### src/rtl/hpc2_unshare_pkg.sv
// hpc2_unshare_pkg
// Shared masking definitions used by the unshare unit and by other gadgets
// that slice or refresh Boolean-shared words.
//   N_SHARES    : default share count
//   MAX_W       : widest single share share_slice can return
//   MAX_VEC     : widest shared vector share_slice accepts
//   state_t     : unshare FSM states
//   share_slice : extract share i (w bits wide) from a packed shared vector
package hpc2_unshare_pkg;

  localparam int N_SHARES = 3;
  localparam int MAX_W    = 64;
  localparam int MAX_VEC  = 512;

  typedef enum logic [1:0] {
    IDLE = 2'd0,
    FOLD = 2'd1,
    OUT  = 2'd2
  } state_t;

  // Callers zero-extend their vector to MAX_VEC bits and cast the result
  // down to their own share width.
  function automatic logic [MAX_W-1:0] share_slice(input logic [MAX_VEC-1:0] vec,
                                                   input int i,
                                                   input int w);
    logic [MAX_W-1:0] mask;
    mask = (w >= MAX_W) ? '1 : ((MAX_W'(1) << w) - MAX_W'(1));
    return MAX_W'(vec >> (i * w)) & mask;
  endfunction

endpackage

### src/rtl/hpc2_unshare_ring_refresh.sv
// hpc2_unshare_ring_refresh
// Combinational ring refresh of an N-share Boolean-masked word:
//   share_out_i = share_in_i ^ r_i ^ r_((i+1) mod N)
// Each r_i appears in exactly two output shares, so the XOR of all output
// shares equals the XOR of all input shares.
// Ports:
//   share_in  [N*W] : input shares, share i at bits [i*W +: W]
//   rand_in   [N*W] : fresh randomness, slice r_i at bits [i*W +: W]
//   share_out [N*W] : refreshed shares, same layout
module hpc2_unshare_ring_refresh
  import hpc2_unshare_pkg::*;
#(
  parameter int W = 8,
  parameter int N = N_SHARES
) (
  input  logic [N*W-1:0] share_in,
  input  logic [N*W-1:0] rand_in,
  output logic [N*W-1:0] share_out
);

  logic [MAX_VEC-1:0] share_pad;
  logic [MAX_VEC-1:0] rand_pad;

  assign share_pad = MAX_VEC'(share_in);
  assign rand_pad  = MAX_VEC'(rand_in);

  for (genvar gi = 0; gi < N; gi++) begin : g_share
    assign share_out[gi*W +: W] = W'(share_slice(share_pad, gi, W))
                                ^ W'(share_slice(rand_pad, gi, W))
                                ^ W'(share_slice(rand_pad, (gi + 1) % N, W));
  end

endmodule

### src/rtl/hpc2_unshare.sv
// hpc2_unshare
// Takes one N-share masked word plus N*W bits of fresh randomness, ring
// refreshes it into share_reg, then folds one share per cycle into acc so no
// combinational cone ever combines all shares. The unmasked value is then
// presented until accepted.
// Ports:
//   clk, rst            : clock, asynchronous active-high reset
//   sdi_data/valid/ready: shared input word (share i at [i*W +: W])
//   rdi_data/valid/ready: refresh randomness (slice i at [i*W +: W])
//   do_data/valid/ready : unmasked result; do_data is 0 while do_valid is 0
module hpc2_unshare
  import hpc2_unshare_pkg::*;
#(
  parameter int W = 8,
  parameter int N = N_SHARES
) (
  input  logic           clk,
  input  logic           rst,
  input  logic [N*W-1:0] sdi_data,
  input  logic           sdi_valid,
  output logic           sdi_ready,
  input  logic [N*W-1:0] rdi_data,
  input  logic           rdi_valid,
  output logic           rdi_ready,
  output logic [W-1:0]   do_data,
  output logic           do_valid,
  input  logic           do_ready
);

  localparam int KW = (N > 1) ? $clog2(N) : 1;
  localparam logic [KW-1:0] K_LAST = KW'(N - 1);

  state_t              state_reg, state_next;
  logic [KW-1:0]       k_reg, k_next;
  logic [W-1:0]        acc_reg, acc_next;
  logic [N-1:0][W-1:0] share_reg;
  logic [N*W-1:0]      refreshed;
  logic [W-1:0]        fold_share;
  logic                capture;

  hpc2_unshare_ring_refresh #(.W(W), .N(N)) u_refresh (
    .share_in  (sdi_data),
    .rand_in   (rdi_data),
    .share_out (refreshed)
  );

  // Data and randomness are only ever taken together.
  assign capture    = (state_reg == IDLE) && sdi_valid && rdi_valid;
  assign fold_share = share_reg[k_reg];

  // Readies are gated by rst so they drop the instant reset asserts.
  assign sdi_ready = !rst && (state_reg == IDLE) && rdi_valid;
  assign rdi_ready = !rst && (state_reg == IDLE) && sdi_valid;
  assign do_valid  = (state_reg == OUT);
  assign do_data   = do_valid ? acc_reg : '0;

  always_ff @(posedge clk or posedge rst) begin
    if (rst) begin
      state_reg <= IDLE;
      k_reg     <= '0;
      acc_reg   <= '0;
    end else begin
      state_reg <= state_next;
      k_reg     <= k_next;
      acc_reg   <= acc_next;
    end
  end

  always_comb begin
    state_next = state_reg;
    k_next     = k_reg;
    acc_next   = acc_reg;
    case (state_reg)
      IDLE: begin
        if (capture) begin
          state_next = FOLD;
          k_next     = '0;
          acc_next   = '0;
        end
      end
      FOLD: begin
        acc_next = acc_reg ^ fold_share;
        if (k_reg == K_LAST) begin
          // Park the counter instead of stepping past the last share.
          state_next = OUT;
          k_next     = '0;
        end else begin
          k_next = k_reg + KW'(1);
        end
      end
      OUT: begin
        if (do_ready) begin
          state_next = IDLE;
          acc_next   = '0;
        end
      end
      default: begin
        state_next = IDLE;
        k_next     = '0;
        acc_next   = '0;
      end
    endcase
  end

  // Refreshed shares are loaded on capture; each share is wiped in the cycle
  // it is folded so consumed shares do not linger in the register file.
  always_ff @(posedge clk or posedge rst) begin
    if (rst) begin
      share_reg <= '0;
    end else begin
      for (int i = 0; i < N; i++) begin
        if (capture) begin
          share_reg[i] <= refreshed[i*W +: W];
        end else if ((state_reg == FOLD) && (k_reg == KW'(i))) begin
          share_reg[i] <= '0;
        end
      end
    end
  end

endmodule
### config.mk
export PLATFORM = ihp-sg13g2
export DESIGN_NAME = hpc2_unshare
export DESIGN_NICKNAME = d
export VERILOG_FILES = /design/src/rtl/hpc2_unshare_pkg.sv /design/src/rtl/hpc2_unshare_ring_refresh.sv /design/src/rtl/hpc2_unshare.sv
export SDC_FILE = /design/constraint.sdc
export NUM_CORES = 1
export LEC_CHECK = 0
export BUFFER_PORTS_ARGS = -buffer_cell sg13g2_buf_2
export CAP_MARGIN = 20
export CORE_ASPECT_RATIO = 0.5
export CORE_MARGIN = 20
export CORE_UTILIZATION = 35
export DETAILED_ROUTE_END_ITERATION = 8
export HOLD_SLACK_MARGIN = 0.12
export PLACE_DENSITY = 0.53
export SKIP_CTS_REPAIR_TIMING = 1
export SYNTH_ARGS = -nofsm -noshare
export SYNTH_HDL_FRONTEND = slang
export SYNTH_SLANG_ARGS = --single-unit
### constraint.sdc
create_clock -name clk -period 3.5 [get_ports clk]
set_clock_uncertainty 0.2 [all_clocks]
set_input_delay 0.7 -clock clk [delete_from_list [all_inputs] [get_ports clk]]
set_output_delay 0.7 -clock clk [all_outputs]
set_load 0.01 [all_outputs]
==> run summary, run 1 <==
Clk Latency, worst-skew pair -> 0.17 ns
crit path max fanout -> 2
Longest Clk Path Bufs -> 2
fin. max-slew vios -> 0
Detailed Route WL -> 7910 µm
final setup violation count -> 0
Top-Level Pins -> 64
gr ovfl total -> 0
DR vias -> 1801
type of origin of the critical path -> input port
status -> completed
Worst Max-Slew Pin Slew -> 0.309 ns
DRT Pass-1 Iters -> 3
syn_nets -> 306
relative slew slack -> 87.7%
post-route minimum period -> 1.96 ns
largest net degree at the start of global routing -> 9
Placeable Area -> 11100 µm²
Combinational Power Share -> 31.5%
Reg clk slew, reported paths -> 0.03 ns
HPWL after detailed placement -> 6440 µm
CTS tree -> done
max cap viols -> 0
Fillers -> 712
Worst setup EP type -> primary output
Seq pwr share -> 51.0%
Worst Setup SP -> rst
Post-route DRC -> 0
fin crit share -> 56.0%
Worst Hold Class -> reg2reg
Die Y -> 117 µm
Hold Worst Slack -> 0.0995 ns
Static Leak -> 0.403 µW
final core utilization -> 45.3%
Metal4 routed WL -> 15 µm
ratio of cells with drive above 1 in the final layout -> 28.4%
Worst EP required -> 2.60 ns
Int Power -> 1280 µW
Metal2 wire length -> 4040 µm
sw frac -> 25.8%
DRT iter0 DRCs -> 82
Sum Neg Setup Slack -> 0 ns
Unique masters post-synth -> 23
Well-Tap Cells -> 0
fmax -> 0.510 GHz
Avg Cell Area, Syn -> 16.6 µm²
#FFs+latches synth -> 36
Clk pwr share -> 17.5%
Peak VDD IR -> 5590 µV
Seq/Total Area, Yosys -> 42.0%
antenna fix cells -> 0
post-route insts no fill -> 341
Min-Delay Startpoint -> share_reg[5]
die area -> 22900 µm²
cell row count -> 19
initial antenna violation count -> 0
CTS sink cnt -> 36
most frequent cells in the layout -> buf_2 (63), xnor2_1 (48), dfrbpq_1 (36)
Die Wd -> 195 µm
final layout net count -> 392
Placer Congestion -> 0.554
FF-to-FF Start -> k_reg[1]
WS Path Type -> in2out
Total Routing Usage GR -> 4.92%
CTS Buf Count -> 9
Synth Warn # -> 1
Final WS setup -> 1.54 ns
Post-DRT Antenna Nets -> 0
Net Switching -> 448 µW
PortBufs -> 63
vias per cell -> 5.28
first-pass GRT wire length -> 12700 µm
Root Driver -> buf_8
Clock H-tree levels -> 3
per-cell routed wire length -> 23.2 µm
power per cell area -> 345 nW/µm²
max-fanout violation count -> 0
vias in the first global route -> 2014
Layout area overhead -> 19.6%
Place WS -> 1.47 ns
Cell Area, Synth -> 4200 µm²
Fin. Hold Viols -> 0
RSZ-0062 raised after global routing -> no
commonest non-fill, non-tap cell in the layout -> buf_2
Synth Instances -> 253
WL Metal3 -> 3850 µm
max reg flops -> 24
Starting Density -> 37.9%
placed instance count -> 324
Arr. time, crit path -> 1.06 ns
## worst max-delay path, cell delays in order
cell and delay [ns]:
buf_2 0.06, nor3_1 0.10, and2_1 0.12, buf_2 0.08
## synthesized netlist by cell type
| master | instances | area [µm²] |
|---|---|---|
| xnor2_1 | 48 | 697 |
| dfrbpq_1 | 36 | 1760 |
| inv_1 | 30 | 163 |
| o21ai_1 | 26 | 236 |
| nand2_2 | 20 | 218 |
| and2_1 | 18 | 163 |
| mux2_1 | 16 | 290 |
| a21o_1 | 9 | 114 |
| a22oi_1 | 9 | 97.6 |
| nor2_1 | 9 | 65.3 |
| nand2_1 | 8 | 58.1 |
| buf_8 | 4 | 94.3 |
| nor3_1 | 4 | 36.3 |
| a21oi_2 | 3 | 43.5 |
| nor2b_1 | 3 | 27.2 |
| buf_1 | 2 | 14.5 |
| or2_1 | 2 | 18.1 |
| buf_16 | 1 | 45.4 |
| buf_2 | 1 | 9.07 |
| nand2b_1 | 1 | 9.07 |
| nand3_1 | 1 | 9.07 |
| nor2b_2 | 1 | 12.7 |
| nor3_2 | 1 | 16.3 |
## kinds of logic (layout without fill, tap and decap cells)
group,Yosys count,after routing,synth area share [%]
and+or+nand+nor,68,68,15.1
xor gates and xnor gates,48,48,16.6
AOI/OAI and AO/OA,47,47,11.7
buffers and inverters,38,126,7.77
DFF,36,36,42.0
muxes,16,16,6.91
## worst paths after layout
check / to / slack [ns] / depth (start not counted)
worst min register to register: share_reg[5] / 0.1 / 2
min in group asynchronous: k_reg[1] / 0.80 / 3
max in group asynchronous: share_reg[19] / 1.78 / 5
worst min-delay path: share_reg[5] / 0.1 / 2
worst max-delay path: rdi_ready / 1.54 / 4
worst max register to register: share_reg[16] / 2.04 / 5
## power by group through the flow
stage / Clock, µW / Combinational (µW) / Sequential [µW]
floorplan: 0 / 434 / 870
global placement: 0 / 519 / 889
detailed placement: 0 / 523 / 892
CTS: 311 / 526 / 888
global route: 330 / 612 / 899
finish: 303 / 545 / 883
## per-layer routing
metal	GRT usage, %	vias up	part of all wire [%]
Metal4	0	0	0.19
Metal3	8.48	6	49
Metal2	11.6	782	51
Metal1	-	1013	-
Metal5	0	-	0
## stage by stage
stage | total power (µW) | area, µm²
6_report | 1730 | 5030
2_1_floorplan | 1300 | 4200
3_5_place_dp | 1410 | 4730
5_1_grt | 1840 | 5030
3_3_place_gp | 1410 | 4730
4_1_cts | 1730 | 4960
## final cells by class
type / instances / area, µm² / area share (%)
multi-input combinational: 179 / 2110 / 42.0
clock inverter: 4 / 21.8 / 0.433
clock buffer: 9 / 212 / 4.22
inverter: 30 / 163 / 3.25
timing repair buffer: 83 / 753 / 15.0
sequential: 36 / 1760 / 35.1
Power figures use the tool's default switching activity.
==> run 2: changes to the inputs <==
--- a/config.mk
+++ b/config.mk
@@ -5,6 +5,7 @@
 export SDC_FILE = /design/constraint.sdc
 export NUM_CORES = 1
 export LEC_CHECK = 0
+export ABC_AREA = 1
 export BUFFER_PORTS_ARGS = -buffer_cell sg13g2_buf_2
 export CAP_MARGIN = 20
 export CORE_ASPECT_RATIO = 0.5
==> constraint.sdc (replaced) <==
create_clock -name clk -period 1.95 [get_ports clk]
set_clock_uncertainty 0.2 [all_clocks]
set_input_delay 0.39 -clock clk [delete_from_list [all_inputs] [get_ports clk]]
set_output_delay 0.39 -clock clk [all_outputs]
set_load 0.01 [all_outputs]
==> run 2 against run 1 <==
Power increased by 76%. Clock-buffer cell count unchanged. Final cell count increased by 15%. Critical endpoint is now acc_reg[0]. Critical path type is now reg2reg. Final area shrank 1.6%. Sequential cell count did not move. Via count increased by 18%. Hold slack worse by 0.0018 ns. Largest cell class unchanged. Combinational power increased by 72%. Non-clock buffer count shrank 5.
==> run summary, run 2 <==
status -> completed
DR vias -> 2126
final setup violation count -> 0
max reg flops -> 24
CTS Buf Count -> 9
Avg Cell Area, Syn -> 13.4 µm²
Starting Density -> 37.7%
largest cells by area after synthesis -> dfrbpq_1 (42%), nand2_1 (10%), o21ai_1 (9.8%), xnor2_1 (8.0%), inv_1 (5.7%)
Arr. time, crit path -> 1.40 ns
syn_nets -> 363
Placeable Area -> 11100 µm²
final layout net count -> 444
Static Leak -> 0.405 µW
crit path max fanout -> 8
Yosys top cell area share -> 42.3%
Synth Instances -> 310
type of origin of the critical path -> flip-flop
XOR/XNOR share of the synthesized area -> 8.36%
Reg clk slew, reported paths -> 0.03 ns
post-synthesis simple-gate area fraction -> 26.2%
most frequent cells in the layout -> buf_2 (63), nand2_1 (58), inv_1 (48)
fin. max-slew vios -> 0
DRT Pass-1 Iters -> 4
Seq/Total Area, Yosys -> 42.3%
cell with the most instances after synthesis -> nand2_1
fin crit share -> 79.7%
HPWL after detailed placement -> 7430 µm
power per cell area -> 617 nW/µm²
Clock H-tree levels -> 3
Fillers -> 701
post-route insts no fill -> 393
Die Wd -> 194 µm
Die Y -> 117 µm
Hold Crit Depth -> 2
PortBufs -> 63
Total Routing Usage GR -> 5.58%
Worst setup EP type -> flip-flop
Worst Hold Class -> reg2reg
#FFs+latches synth -> 36
relative slew slack -> 78.6%
WS Path Type -> reg2reg
gr ovfl total -> 0
ratio of cells with drive above 1 in the final layout -> 20.6%
Root Driver -> buf_8
reg2reg setup slack -> 0.40 ns
Yosys top cell by area -> dfrbpq_1
per-cell routed wire length -> 23.3 µm
Main synth FF type -> dfrbpq_1
Detailed Route WL -> 9170 µm
Sum Neg Setup Slack -> 0 ns
max cap viols -> 0
CTS sink cnt -> 36
Post-DRT Antenna Nets -> 0
Post-route DRC -> 0
initial antenna violation count -> 0
Top-Level Pins -> 64
commonest non-fill, non-tap cell in the layout -> buf_2
Unique masters post-synth -> 18
post-route minimum period -> 1.55 ns
Fin. Hold Viols -> 0
CTS tree -> done
first-pass GRT wire length -> 14300 µm
Peak VDD IR -> 18200 µV
Well-Tap Cells -> 0
Longest Clk Path Bufs -> 2
Worst Max-Slew Pin Slew -> 0.537 ns
combinational family with the most area after synthesis -> simple AND/OR/NAND/NOR gates
largest net degree at the start of global routing -> 9
vias per cell -> 5.41
vias in the first global route -> 2246
Clk Latency, worst-skew pair -> 0.17 ns
Cell Area, Synth -> 4170 µm²
Synth Warn # -> 1
max-fanout violation count -> 0
Placer Congestion -> 0.562
fmax -> 0.644 GHz
DRT iter0 DRCs -> 64
RSZ-0062 raised after global routing -> no
die area -> 22800 µm²
Reg2Reg Depth -> 7
Worst EP required -> 1.80 ns
cell row count -> 19
Compound-Gate Fraction of Synth Area -> 13.7%
placed instance count -> 380
antenna fix cells -> 0
mux contribution to synthesized area -> 0%
Layout area overhead -> 18.6%
Post-synth top cells -> nand2_1 (58), o21ai_1 (45), inv_1 (44)
[run 2: area by class of cell]
class / instances / area (µm²) / area share (%)
Clock buffer: 9 / 212 / 4.29
Clock inverter: 4 / 21.8 / 0.440
Inverter: 46 / 254 / 5.14
Multi-Input combinational cell: 220 / 2010 / 40.7
Sequential cell: 36 / 1760 / 35.7
Timing Repair Buffer: 78 / 680 / 13.8
[run 2: worst max-delay path: stages, from the launching register on]
cell,delay (ns)
dfrbpq_1,0.20
inv_1,0.05
nor2_2,0.09
inv_2,0.06
buf_1,0.16
o21ai_1,0.47
nand2_1,0.14
nand2_1,0.06
[run 2: routing by layer]
layer	routed length (µm)	vias up	part of all wire, %	GRT usage [%]
Metal1	-	1179	-	-
Metal2	4200	941	46	11.1
Metal5	0	-	0	0
Metal4	14	0	0.15	0
Metal3	4960	6	54	11.2
[run 2: cell families (layout without fill, tap and decap cells)]
group | Yosys count | in the layout
xor gates and xnor gates | 24 | 24
and+or+nand+nor | 133 | 133
AOI/OAI and AO/OA | 63 | 63
buffers and inverters | 54 | 137
DFF | 36 | 36
[run 2: final timing paths]
check                              start            end
max in group asynchronous            rst  share_reg[20]
setup reg to reg            state_reg[1]     acc_reg[0]
setup / recovery            state_reg[1]     acc_reg[0]
min in group asynchronous            rst       k_reg[1]
hold reg to reg            share_reg[22]  share_reg[22]
hold / removal             share_reg[22]  share_reg[22]
[run 2: power by group]
group | total, µW | switching (µW) | internal (µW)
clock network | 554 | 209 | 344
registers | 1560 | 110 | 1450
logic | 936 | 578 | 358
total | 3050 | 898 | 2150
[run 2: stage by stage]
stage	util [%]	worst slack (ns)	hold slack (ns)	cell area, µm²	power, µW
2_1_floorplan	-	0.161	0.0768	4170	2270
3_3_place_gp	42.6	0.417	0.0916	4710	2480
3_5_place_dp	42.6	0.379	0.0924	4710	2520
4_1_cts	44.7	0.367	0.101	4940	3070
5_1_grt	44.7	0.250	0.121	4940	3260
6_report	44.7	0.396	0.0978	4940	3050
==> run 3: changes to the inputs <==
--- a/config.mk
+++ b/config.mk
@@ -5,7 +5,7 @@
 export SDC_FILE = /design/constraint.sdc
 export NUM_CORES = 1
 export LEC_CHECK = 0
-export ABC_AREA = 1
+export ABC_AREA = 0
 export BUFFER_PORTS_ARGS = -buffer_cell sg13g2_buf_2
 export CAP_MARGIN = 20
 export CORE_ASPECT_RATIO = 0.5
@@ -13,7 +13,7 @@
 export CORE_UTILIZATION = 35
 export DETAILED_ROUTE_END_ITERATION = 8
 export HOLD_SLACK_MARGIN = 0.12
-export PLACE_DENSITY = 0.53
+export PLACE_DENSITY = 0.55
 export SKIP_CTS_REPAIR_TIMING = 1
 export SYNTH_ARGS = -nofsm -noshare
 export SYNTH_HDL_FRONTEND = slang
==> constraint.sdc (replaced) <==
create_clock -name clk -period 1.36 [get_ports clk]
set_clock_uncertainty 0.2 [all_clocks]
set_input_delay 0.272 -clock clk [delete_from_list [all_inputs] [get_ports clk]]
set_output_delay 0.272 -clock clk [all_outputs]
set_load 0.01 [all_outputs]
==> run 3 against run 2 <==
Clock power is 43% higher. Sequential power is 47% higher. Combinational power is 62% higher. Routed wire length is 7.4% lower. Highest routed layer unchanged. Largest cell class unchanged. Critical endpoint is now acc_reg[6]. Final cell count is 11% lower. Final area is 5.3% higher. Register-to-register slack worse by 0.35 ns.
==> run summary, run 3 (synthesized netlist as in run 1, its figures left out) <==
Clock H-tree levels -> 3
relative slew slack -> 89.9%
power per cell area -> 883 nW/µm²
most frequent cells in the layout -> buf_2 (70), xnor2_1 (48), dfrbpq_1 (35)
Placement Cell Area -> 4830 µm²
FF-to-FF Start -> k_reg[1]
Placeable Area -> 11100 µm²
Clk Latency, worst-skew pair -> 0.17 ns
Arr. time, crit path -> 1.17 ns
DR vias -> 1850
WL Metal3 -> 4220 µm
largest net degree at the start of global routing -> 9
ratio of cells with drive above 1 in the final layout -> 31.6%
per-cell routed wire length -> 24.2 µm
first-pass GRT wire length -> 13000 µm
PortBufs -> 63
Fillers -> 673
commonest non-fill, non-tap cell in the layout -> buf_2
CTS tree -> done
vias per cell -> 5.27
hold-critical path endpoint -> share_reg[5]
die area -> 22900 µm²
Detailed Route WL -> 8490 µm
Design Area, Final -> 5210 µm²
Total Routing Usage GR -> 5.09%
Metal2 wire length -> 4160 µm
max reg flops -> 24
fin. max-slew vios -> 0
Static Leak -> 0.398 µW
Layout area overhead -> 23.9%
Sum Neg Setup Slack -> 0 ns
final setup violation count -> 0
Reg2Reg Depth -> 5
initial antenna violation count -> 0
reg2reg setup slack -> 0.05 ns
type of origin of the critical path -> flip-flop
Reg clk slew, reported paths -> 0.03 ns
Placer Congestion -> 0.562
Hold Worst Slack -> 0.0980 ns
WS Path Type -> reg2reg
Worst setup EP type -> flip-flop
max-fanout violation count -> 0
Longest Clk Path Bufs -> 2
Worst Hold Class -> reg2reg
RSZ-0062 raised after global routing -> no
Peak VDD IR -> 8420 µV
Hold Crit Depth -> 2
CTS sink cnt -> 36
Min-Delay Startpoint -> share_reg[5]
post-route minimum period -> 1.31 ns
Post-DRT Antenna Nets -> 0
Metal4 routed WL -> 113 µm
status -> completed
Post-route DRC -> 0
vias in the first global route -> 1981
Root Driver -> buf_8
crit path max fanout -> 8
Pwr Total -> 4600 µW
DRT Pass-1 Iters -> 6
Starting Density -> 37.9%
Die Wd -> 195 µm
Fin. Hold Viols -> 0
Die Y -> 117 µm
final core utilization -> 46.9%
fin crit share -> 96.4%
gr ovfl total -> 0
Worst EP required -> 1.22 ns
Well-Tap Cells -> 0
HPWL after detailed placement -> 6720 µm
max cap viols -> 0
DRT iter0 DRCs -> 49
Worst Max-Slew Pin Slew -> 0.252 ns
Critical R2R Capture -> acc_reg[6]
cell row count -> 19
final layout net count -> 402
CTS Buf Count -> 9
Top-Level Pins -> 64
antenna fix cells -> 0
fmax -> 0.763 GHz
run 3: cell count changes in the layout (fill, tap and decap cells not counted), sizes merged, moves of 7 or more:
cell         previous run  this run
a21o                    0         9
a21oi                  18         3
a22oi                   0         9
and2                    0        18
buf                    87        95
dlygate4sd3             0         7
inv                    50        34
mux2                    0        16
nand2                  62        28
nand2b                 15         1
nand3                  26         1
nor2                   19         9
o21ai                  45        26
xnor2                  23        48
run 3: layer usage:
layer	part of all wire, %	vias up	GRT usage, %
Metal5	0	-	0
Metal2	49	797	11.5
Metal4	1.3	0	0
Metal1	-	1032	-
Metal3	50	21	9.09
run 3: worst max-delay path: stages, from the launching register on:
cell and delay (ns):
dfrbpq_1 0.24, buf_8 0.12, mux2_1 0.16, a22oi_1 0.17, mux2_1 0.21, a21o_1 0.10
run 3: power by group:
group | internal (µW) | total [µW] | switching, µW
Clock | 494 | 790 | 296
Sequential | 2100 | 2290 | 186
Combinational | 796 | 1520 | 724
run 3: area by class of cell:
| type | count | area (µm²) | area share, % |
|---|---|---|---|
| clock buffer | 9 | 212 | 4.08 |
| clock inverter | 4 | 21.8 | 0.418 |
| inverter | 30 | 163 | 3.14 |
| multi-input combinational | 179 | 2120 | 40.6 |
| sequential | 36 | 1770 | 33.9 |
| timing repair buffer | 93 | 929 | 17.8 |
run 3: worst max path at each step:
stage                            start  slack, ns  cells after the start          to
after floorplan                    rst       0.05                      1  acc_reg[0]
after detailed placement      k_reg[1]       0.06                      5  acc_reg[6]
after global placement        k_reg[1]       0.06                      5  acc_reg[6]
after CTS                 state_reg[1]      -0.07                      4  do_data[7]
after global routing          k_reg[1]      0.002                      5  acc_reg[6]
final                         k_reg[1]       0.05                      5  acc_reg[6]
run 3: metrics by stage:
| stage | std cells | worst slack [ns] |
|---|---|---|
| finish | 351 | 0.0489 |
| global route | 351 | 0.00176 |
| CTS | 343 | -0.0743 |
| detailed placement | 330 | 0.0570 |
| global placement | 330 | 0.0614 |
| floorplan | 253 | 0.0549 |
